File: src/rtl/video_pkg.sv
`default_nettype none
// +----------------------------------------------------------------------+
// | video_pkg                                                            |
// | Shared types for the video generator: config fields, rectangle type. |
// | Revision: 1.0                                                        |
// +----------------------------------------------------------------------+
package video_pkg;

    localparam int c_COORD_W = 10;

    typedef enum logic [1:0] {
        FLD_X0 = 2'd0,
        FLD_X1 = 2'd1,
        FLD_Y0 = 2'd2,
        FLD_Y1 = 2'd3
    } field_e;

    typedef struct packed {
        logic [c_COORD_W-1:0] x0;
        logic [c_COORD_W-1:0] x1;
        logic [c_COORD_W-1:0] y0;
        logic [c_COORD_W-1:0] y1;
    } rect_t;

    // An inverted rectangle (x0>x1 or y0>y1) cannot satisfy both bounds, so it never hits.
    function automatic logic rect_hit(input rect_t rc,
                                      input logic [c_COORD_W-1:0] px,
                                      input logic [c_COORD_W-1:0] py);
        return (rc.x0 <= px) && (px <= rc.x1) && (rc.y0 <= py) && (py <= rc.y1);
    endfunction

endpackage
`default_nettype wire

File: src/rtl/glyph_rom.sv
`default_nettype none
// +----------------------------------------------------------------------+
// | glyph_rom                                                            |
// | Synchronous 8x8 font ROM, one pixel per read, 1-cycle latency.       |
// | Revision: 1.0                                                        |
// +----------------------------------------------------------------------+
module glyph_rom (
    input  logic       clk,
    input  logic       reset,
    input  logic [7:0] code,
    input  logic [2:0] col,
    input  logic [2:0] row,
    output logic       pix
);

    // Row 0 in the top byte; column 0 is the MSB of each row.
    localparam logic [63:0] c_GLYPH_A = 64'h18_24_42_42_7E_42_42_00;
    localparam logic [63:0] c_GLYPH_B = 64'h7C_42_42_7C_42_42_7C_00;

    function automatic logic [7:0] font_row(input logic [7:0] c, input logic [2:0] rw);
        logic [7:0] bits;
        case (c)
            8'd65:   bits = c_GLYPH_A[63 - 8*int'(rw) -: 8];
            8'd66:   bits = c_GLYPH_B[63 - 8*int'(rw) -: 8];
            default: bits = (rw == 3'd0 || rw == 3'd7) ? 8'hFF : 8'h81;
        endcase
        return bits;
    endfunction

    logic [7:0] w_row;
    assign w_row = font_row(code, row);

    always_ff @(posedge clk or posedge reset) begin
        if (reset) pix <= 1'b0;
        else       pix <= w_row[3'd7 - col];
    end

endmodule
`default_nettype wire

File: src/rtl/video_gen_pipe.sv
`default_nettype none
// +----------------------------------------------------------------------+
// | video_gen_pipe                                                       |
// | 2-stage text + rectangle overlay generator with frame-synced config. |
// | Revision: 1.0                                                        |
// +----------------------------------------------------------------------+
module video_gen_pipe
    import video_pkg::*;
#(
    parameter int         NRECT        = 2,
    parameter logic [7:0] CHAR_BASE    = 8'd65,
    parameter int         BLINK_FRAMES = 30
) (
    input  logic                       clk,
    input  logic                       reset,
    input  logic [9:0]                 x,
    input  logic [9:0]                 y,
    input  logic                       hsync_in,
    input  logic                       vsync_in,
    input  logic                       blank_b_in,
    input  logic                       blink_en,
    input  logic                       cfg_we,
    input  logic [$clog2(NRECT)+1:0]   cfg_addr,
    input  logic [9:0]                 cfg_data,
    input  logic [NRECT-1:0]           rect_en,
    output logic [7:0]                 r,
    output logic [7:0]                 g,
    output logic [7:0]                 b,
    output logic                       hsync,
    output logic                       vsync,
    output logic                       blank_b,
    output logic [15:0]                frame_cnt
);

    localparam int c_AW = $clog2(NRECT) + 2;

    logic [c_AW-1:0]  w_idx;
    field_e           w_fld;
    logic             w_frame_start;
    logic [7:0]       w_code;
    logic [NRECT-1:0] w_hit_vec;

    logic             r_vs_prev;
    logic [NRECT-1:0] r_act_en;
    logic [15:0]      r_blink_cnt;
    logic             r_blink_phase;

    logic             r_pix1;
    logic             r_hit1;
    logic             r_y3_1;
    logic             r_sup1;
    logic             r_hs1;
    logic             r_vs1;
    logic             r_bl1;

    assign w_idx         = cfg_addr >> 2;
    assign w_fld         = field_e'(cfg_addr[1:0]);
    assign w_frame_start = r_vs_prev & ~vsync_in;
    assign w_code        = CHAR_BASE + {2'b00, y[8:3]};

    // Shadow takes writes at once; active copies shadow only at frame start,
    // so a same-cycle write is seen one frame later. Indices >= NRECT match no block.
    for (genvar gi = 0; gi < NRECT; gi++) begin : g_rect
        rect_t r_shadow;
        rect_t r_active;

        always_ff @(posedge clk or posedge reset) begin
            if (reset) begin
                r_shadow <= '0;
                r_active <= '0;
            end else begin
                if (w_frame_start) r_active <= r_shadow;
                if (cfg_we && (w_idx == c_AW'(gi))) begin
                    case (w_fld)
                        FLD_X0: r_shadow.x0 <= cfg_data;
                        FLD_X1: r_shadow.x1 <= cfg_data;
                        FLD_Y0: r_shadow.y0 <= cfg_data;
                        FLD_Y1: r_shadow.y1 <= cfg_data;
                    endcase
                end
            end
        end

        assign w_hit_vec[gi] = r_act_en[gi] & rect_hit(r_active, x, y);
    end

    always_ff @(posedge clk or posedge reset) begin
        if (reset) begin
            r_vs_prev     <= 1'b1;
            r_act_en      <= '0;
            frame_cnt     <= 16'd0;
            r_blink_cnt   <= 16'd0;
            r_blink_phase <= 1'b0;
        end else begin
            r_vs_prev <= vsync_in;
            if (w_frame_start) begin
                r_act_en  <= rect_en;
                frame_cnt <= frame_cnt + 16'd1;
                if (r_blink_cnt == 16'(BLINK_FRAMES - 1)) begin
                    r_blink_cnt   <= 16'd0;
                    r_blink_phase <= ~r_blink_phase;
                end else begin
                    r_blink_cnt <= r_blink_cnt + 16'd1;
                end
            end
        end
    end

    glyph_rom u_glyph_rom (
        .clk   (clk),
        .reset (reset),
        .code  (w_code),
        .col   (x[2:0]),
        .row   (y[2:0]),
        .pix   (r_pix1)
    );

    always_ff @(posedge clk or posedge reset) begin
        if (reset) begin
            r_hit1 <= 1'b0;
            r_y3_1 <= 1'b0;
            r_sup1 <= 1'b0;
            r_hs1  <= 1'b1;
            r_vs1  <= 1'b1;
            r_bl1  <= 1'b0;
        end else begin
            r_hit1 <= |w_hit_vec;
            r_y3_1 <= y[3];
            r_sup1 <= blink_en & ~r_blink_phase;
            r_hs1  <= hsync_in;
            r_vs1  <= vsync_in;
            r_bl1  <= blank_b_in;
        end
    end

    always_ff @(posedge clk or posedge reset) begin
        if (reset) begin
            r       <= 8'h00;
            g       <= 8'h00;
            b       <= 8'h00;
            hsync   <= 1'b1;
            vsync   <= 1'b1;
            blank_b <= 1'b0;
        end else begin
            hsync   <= r_hs1;
            vsync   <= r_vs1;
            blank_b <= r_bl1;
            if (!r_bl1) begin
                r <= 8'h00;
                g <= 8'h00;
                b <= 8'h00;
            end else begin
                r <= (r_pix1 & ~r_sup1 & ~r_y3_1) ? 8'hFF : 8'h00;
                b <= (r_pix1 & ~r_sup1 &  r_y3_1) ? 8'hFF : 8'h00;
                g <= r_hit1 ? 8'hFF : 8'h00;
            end
        end
    end

endmodule
`default_nettype wire

File: config.mk
export PLATFORM = asap7
export DESIGN_NAME = video_gen_pipe
export DESIGN_NICKNAME = d
export VERILOG_FILES = /design/src/rtl/video_pkg.sv /design/src/rtl/glyph_rom.sv /design/src/rtl/video_gen_pipe.sv
export SDC_FILE = /design/constraint.sdc
export NUM_CORES = 1
export LEC_CHECK = 0
export ABC_AREA = 1
export BUFFER_PORTS_ARGS = -buffer_cell BUFx4_ASAP7_75t_R
export CORE_ASPECT_RATIO = 1.2
export CORE_MARGIN = 0.5
export CORE_UTILIZATION = 30
export CORNER = BC
export DETAILED_ROUTE_END_ITERATION = 7
export GPL_ROUTABILITY_DRIVEN = 1
export SYNTH_ARGS = -nofsm -noshare
export SYNTH_HDL_FRONTEND = slang
export SYNTH_SLANG_ARGS = --single-unit
File: constraint.sdc
# times in ps, capacitances in fF
create_clock -name clk -period 1280 [get_ports clk]
set_input_delay 64 -clock clk [delete_from_list [all_inputs] [get_ports clk]]
set_output_delay 64 -clock clk [all_outputs]
set_load 5 [all_outputs]
==> results of run 1 <==
-- per-layer routing --
layer	track usage (%)	up-vias	routed length, um	part of all wire, %
M6	0	0	0	0
M3	14.5	401	1760	53
M4	1.03	60	202	6.1
M2	14.8	5934	1250	38
M7	0	-	0	0
M1	-	4040	-	-
M5	1.31	0	78	2.4
-- sequential cells by signal, indices dropped and copies added (netlist names), 2 cells and up --
| name | flops |
|---|---|
| g_rect.r_active | 80 |
| g_rect.r_shadow | 80 |
| frame_cnt | 16 |
| r_blink_cnt | 16 |
| r_act_en | 2 |
-- power by group through the flow --
stage	Combinational [mW]	Clock (mW)	Sequential, mW
6_report	0.236	0.208	0.316
5_1_grt	0.248	0.218	0.320
4_1_cts	0.237	0.212	0.317
3_5_place_dp	0.236	0	0.321
3_3_place_gp	0.234	0	0.321
2_1_floorplan	0.204	0	0.318
-- kinds of logic after synthesis --
kind of cell | after synthesis
other | 1
buffers and inverters | 247
XOR/XNOR | 48
flip-flops | 208
AO/OA/AOI/OAI | 266
adder cells (fa/ha/maj) | 23
AND/OR/NAND/NOR | 417
-- placed cells by master (no fill, tap or decap), types with 3 or more instances in the layout --
cell           n
BUFx8          6
NAND3x1       15
OA21x2        25
XOR2x2        35
AND4x1         8
TIEHIx1      208
AOI21x1       34
BUFx16f       12
AOI22x1       11
AND2x2        34
NOR3x1         4
OAI22x1        3
AO21x1       157
OA211x2        3
OR4x1          5
BUFx4         84
MAJx2         23
NOR2x2         3
NOR2x1       208
AND3x1        20
INVx1        166
OAI21x1       27
DFFASRHQNx1  208
XNOR2x2       12
OR3x1          3
INVx3          5
OR2x2          9
NAND2x1      100
-- path summary, 6_finish.rpt --
check,startpoint,endpoint,cells after the start
max in group asynchronous,reset,g_rect[0].r_active[22]$_DFFE_PP0P_,3
min reg2reg,r_hs1$_DFF_PP1_,hsync$_DFF_PP1_,1
max,r_vs1$_DFF_PP1_,r_blink_phase$_DFFE_PP0P_,6
max reg2reg,r_vs1$_DFF_PP1_,r_blink_phase$_DFFE_PP0P_,6
min,hsync_in,r_hs1$_DFF_PP1_,1
min in group asynchronous,reset,frame_cnt[6]$_DFFE_PP0P_,2
-- cell type report --
type	instances	share of cell area [%]
flip-flops and latches	208	41.0
tie cells	208	4.73
repair buffers	87	4.66
well taps	192	2.91
clock buffers	20	2.71
inverters	173	4.03
multi-input cells	754	39.7
clock inverters	4	0.235
-- metrics by stage --
step                worst slack (ps)  total power, mW  std cells  area (um^2)  hold slack (ps)
floorplan                        674            0.523       1417          178             30.8
global placement                 954            0.555       1622          187             31.7
detailed placement               948            0.557       1622          187             32.4
CTS                              974            0.765       1646          192             1.37
global route                     957            0.786       1646          192            0.710
finish                           951            0.760       1646          192             4.09
==> run_results.csv, run 1 <==
group,metric,value,unit
status,status,"complete, no violations",
sta,grt_setup_unrepaired,"no",
detailed_routing,firstDrtPassIters,4,
clocking,clk_latency,63,ps
logic_synthesis,synthArstFlopShare,100,%
placed_design,routabilityCongestion,0.549,
logic_synthesis,yosysWarnings,1,
power,p_per_area,3950,nW/um^2
logic_synthesis,ys_top_cells_by_area,"DFFASRHQNx1 47%, NOR2x1 11%, AO21x1 8.1%",
detailed_routing,ant_nets,0,
worst_setup_path,critPathKind,"reg -> reg",
worst_setup_path,crit_fanout,117,
worst_setup_path,path_buf_inv,1,
worst_setup_path,critPathMaxStageDelay,51,ps
sta,fmax,3040,MHz
power,p_seq_share,41.6,%
logic_synthesis,synthCells,1210,
clocking,path_clk_slew,13,ps
clocking,numClockSinks,208,
power,p_leak,91.7,nW
worst_setup_path,worstPathArrival,377,ps
worst_setup_path,critPathTopFamily,"simple AND/OR/NAND/NOR gates",
floorplanning,die_h,27.0,um
detailed_routing,drc_errors,0,
floorplanning,die-area,612,um^2
layout,final_util,34.3,%
clocking,cts.htree.levels,1,
sta,tightest_slew,263,ps
clocking,postCtsSetupRepairBufs,0,
clocking,numCtsBuffers,14,
logic_synthesis,synth.distinct_cells,42,
layout,syn_to_final_growth,13.7,%
layout,antenna_cells,0,
worst_setup_path,crit_chain,"NOR2x2, BUFx6f, AND2x2, AND5x1, NAND2x1, XOR2x2",
min_path,hp-class,"in -> reg",
clocking,cts_max_path_buffers,3,
clocking,hold_buffers,0,
logic_synthesis,avgSynthCellArea,0.140,um^2
logic_synthesis,syn-cell-area,169,um^2
layout,layout-drive-gt1-share,18.5,%
clocking,post_cts_resized,0,
worst_setup_path,cp_slowest_cell,"AND2x2",
logic_synthesis,synth_top_area_share,46.6,%
logic_synthesis,synth.largest_area_cell,"DFFASRHQNx1",
logic_synthesis,synthAdderAreaFrac,1.78,%
sta,hold_violations,0,
layout,multi_input_area,76.4,um^2
floorplanning,rows,96,
logic_synthesis,synth_common_cells,"208 x DFFASRHQNx1, 208 x NOR2x1, 167 x INVx1",
clocking,cts-root-buf,"BUFx8",
logic_synthesis,yosysSeqAreaShare,46.6,%
worst_setup_path,required,1328,ps
global_route,grt_max_degree,139,
power,p_int,501,uW
layout,nFillCells,2550,
sta,relSlewSlack,17.8,%
detailed_routing,vias_per_cell,6.34,
power,combPwrFrac,31.0,%
layout,seq_area,78.8,um^2
sta,report.final.slew_viol_count,0,
run,max_cap_viol_count,0,
clocking,tritoncts,"done",
logic_synthesis,synth_comb_area_leader,"simple AND/OR/NAND/NOR gates",
worst_setup_path,crit_path_end_kind,"flip-flop",
sta,finalCritPeriodShare,25.7,%
power,vdd_ir_drop_max,1.48,mV
global_route,grt_pass1_wl,5150,um
power,swShare,34.1,%
detailed_routing,wire_per_inst,2.00,um
detailed_routing,vias,10435,
logic_synthesis,ys_ff_latch,208,
global_route,grt_pass1_vias,9814,
global_route,grt-ovfl-total,0,
floorplanning,core,560,um^2
floorplanning,die_w,22.7,um
sta,clock_skew,5.94,ps
floorplanning,start_util,30.2,%
layout,final_nets,1488,
sta,setup_viol,0,
floorplanning,io_pins,85,
placed_design,port_buffers,84,
detailed_routing,drtIter0Drc,228,
global_route,globalRouteTotalUtil,6.55,%
sta,fin_tns_setup,0,ps
detailed_routing,routed_wl,3290,um
logic_synthesis,synth-xor-area-share,4.56,%
power,p_sw,259,uW
power,power_frac_clock,27.4,%
logic_synthesis,synth_simple_gate_area_share,23.0,%
sta,layout_min_cycle_time,329,ps
worst_setup_path,startpoint_type,"flip-flop",
worst_setup_path,rrSetupSlack,951,ps
logic_synthesis,synth_compound_area_share,15.8,%
logic_synthesis,synthFlopType,"DFFASRHQNx1",
placed_design,hpwl,2400,um
Note: power is estimated with default switching activity, not from simulation.
==> run 2, diff against run 1 <==
clock period = 340 ps   (was 1280 ps; I/O delays follow)
==> run 2 against run 1 <==
Effect of this change:
- the flow now finishes with violations (hold timing)
- sequential share of layout area decreased by 0.73 points
- sequential power grew to 3.8 times the previous value
- die area did not move
- design area increased by 1.8%
- core utilization rose by 0.62 points
- critical endpoint is now g_rect[1].r_active[14]$_DFFE_PP0P_
==> run_results.csv, run 2 (synthesized netlist as in run 1, its figures left out) <==
group,metric,value,unit
status,status,"complete, but fails checks",
status,violations,"hold timing",
worst_setup_path,startpoint_type,"flip-flop",
worst_setup_path,worstPathArrival,284,ps
placed_design,hpwl,2440,um
layout,nFillCells,2655,
detailed_routing,routed_wl,3420,um
layout,layout-drive-gt1-share,21.2,%
clocking,postCtsSetupRepairBufs,0,
clocking,numClockSinks,208,
worst_setup_path,rr_endpoint,"g_rect[1].r_active[14]$_DFFE_PP0P_",
placed_design,dpl_worst_slack,123,ps
worst_setup_path,critPathKind,"reg -> reg",
floorplanning,start_util,30.2,%
floorplanning,die_w,22.7,um
worst_setup_path,rrSetupSlack,111,ps
layout,final_cell_mix,"208 x NOR2x1, 208 x DFFASRHQNx1, 208 x TIEHIx1, 166 x INVx1, 157 x AO21x1",
worst_setup_path,rr_worst_depth,5,
worst_setup_path,r2r_start,"r_vs1$_DFF_PP1_",
placed_design,post_dp_cell_area,187,um^2
sta,report.final.slew_viol_count,0,
global_route,grt-ovfl-total,0,
sta,setup_viol,0,
detailed_routing,firstDrtPassIters,4,
detailed_routing,drc_errors,0,
clocking,numCtsBuffers,13,
global_route,grt_max_degree,79,
detailed_routing,wire_per_inst,2.02,um
power,p_seq_share,42.2,%
min_path,hp-class,"in -> async",
power,p_leak,93.5,nW
sta,clock_skew,6.38,ps
detailed_routing,drtIter0Drc,212,
sta,layout_min_cycle_time,229,ps
sta,holdWs,-12.8,ps
layout,reg.largest.list,"g_rect.r_active (80), g_rect.r_shadow (80)",
worst_setup_path,cp-endpoint,"g_rect[1].r_active[14]$_DFFE_PP0P_",
floorplanning,io_pins,85,
power,power_frac_clock,25.8,%
clocking,tritoncts,"done",
sta,finalWorstSetupSlack,111,ps
global_route,globalRouteTotalUtil,6.87,%
worst_setup_path,crit_start,"r_vs1$_DFF_PP1_",
sta,fmax,4360,MHz
layout,instances_no_fill,1695,
power,p_per_area,14400,nW/um^2
global_route,grt_pass1_wl,5420,um
layout,final_cell_area,196,um^2
detailed_routing,vias,10832,
global_route,grt_pass1_vias,10283,
clocking,post_cts_resized,0,
sta,finalCritPeriodShare,67.5,%
worst_setup_path,critPathTopFamily,"buffers and inverters",
clocking,cts.htree.levels,1,
worst_setup_path,path_depth,5,
sta,tightest_slew,212,ps
layout,final_util,35.0,%
worst_setup_path,crit_path_end_kind,"flip-flop",
worst_setup_path,cp_slowest_cell,"DFFASRHQNx1",
worst_setup_path,critPathMaxStageDelay,49,ps
detailed_routing,highest_layer,"M5",
detailed_routing,wl_m3,1900,um
detailed_routing,vias_per_cell,6.39,
power,p_int,1.86,mW
clocking,clk_latency,62,ps
power,total_power,2.82,mW
layout,syn_to_final_growth,15.8,%
clocking,cts-root-buf,"BUFx8",
worst_setup_path,path_buf_inv,2,
worst_setup_path,required,394,ps
floorplanning,die-area,612,um^2
clocking,path_clk_slew,14,ps
sta,relSlewSlack,33.7,%
sta,hold_violations,4,
detailed_routing,ant_nets,0,
floorplanning,core,560,um^2
power,p_sw,961,uW
power,vdd_ir_drop_max,4.78,mV
worst_setup_path,crit_fanout,52,
power,swShare,34.1,%
layout,final_nets,1539,
placed_design,dpl.cell_count,1624,
floorplanning,rows,96,
run,max_cap_viol_count,0,
power,combPwrFrac,32.0,%
placed_design,port_buffers,84,
detailed_routing,wirelength_m2,1260,um
layout,antenna_cells,0,
worst_setup_path,crit_chain,"NOR2x2, INVx2, BUFx3, NOR2x1, AO21x1",
detailed_routing,wl_m4,202,um
placed_design,routabilityCongestion,0.563,
floorplanning,die_h,27.0,um
clocking,cts_max_path_buffers,3,
sta,fin_tns_setup,0,ps
sta,grt_setup_unrepaired,"no",
[run 2: cell types whose count changed in the layout (fill, tap and decap cells not counted), sizes merged]
cell,delta
BUF,+52
CKINVDC,+1
INV,-4
[run 2: repair_timing]
| item | CTS | global route |
|---|---|---|
| setup endpoints to repair | 0 | 0 |
| endpoints found under the hold margin | 103 | 0 |
| hold buffers | 50 | 0 |
[run 2: cell type report]
class	count	area (um^2)	area share [%]
clock inverters	1	0.321	0.164
repair buffers	139	12.8	6.55
multi-input cells	754	76.4	39.0
flip-flops and latches	208	78.8	40.3
tie cells	208	9.10	4.65
inverters	173	7.77	3.97
well taps	192	5.60	2.86
clock buffers	20	4.91	2.51
[run 2: worst min path at each step]
stage                      from                                end  depth (start not counted)  slack, ps
finish                    reset           frame_cnt[3]$_DFFE_PP0P_                          4        -13
CTS                 cfg_data[9]  g_rect[0].r_shadow[9]$_DFFE_PP0P_                          4          1
global placement       hsync_in                    r_hs1$_DFF_PP1_                          1         23
floorplan            blank_b_in                    r_bl1$_DFF_PP0_                          0          7
detailed placement     hsync_in                    r_hs1$_DFF_PP1_                          1         23
global route              reset           frame_cnt[5]$_DFFE_PP0P_                          4          1
[run 2: routing by layer]
layer / GRT usage, % / up-vias
M1: - / 4139
M2: 15.1 / 6224
M3: 15.9 / 406
M4: 0.951 / 63
M5: 1.08 / 0
M6: 0 / 0
M7: 0 / -
[run 2: worst register-to-register path, stage delays in order (launching register included)]
cell and delay [ps]:
DFFASRHQNx1 49, NOR2x2 29, INVx2 19, BUFx3 48
NOR2x1 59, AO21x1 19
[run 2: power by group through the flow]
stage	sequential (mW)	combinational (mW)	clock, mW
after floorplan	1.19	0.770	0
after global placement	1.21	0.882	0
after global routing	1.20	0.947	0.763
final	1.19	0.903	0.728
after detailed placement	1.21	0.888	0
after CTS	1.19	0.906	0.739
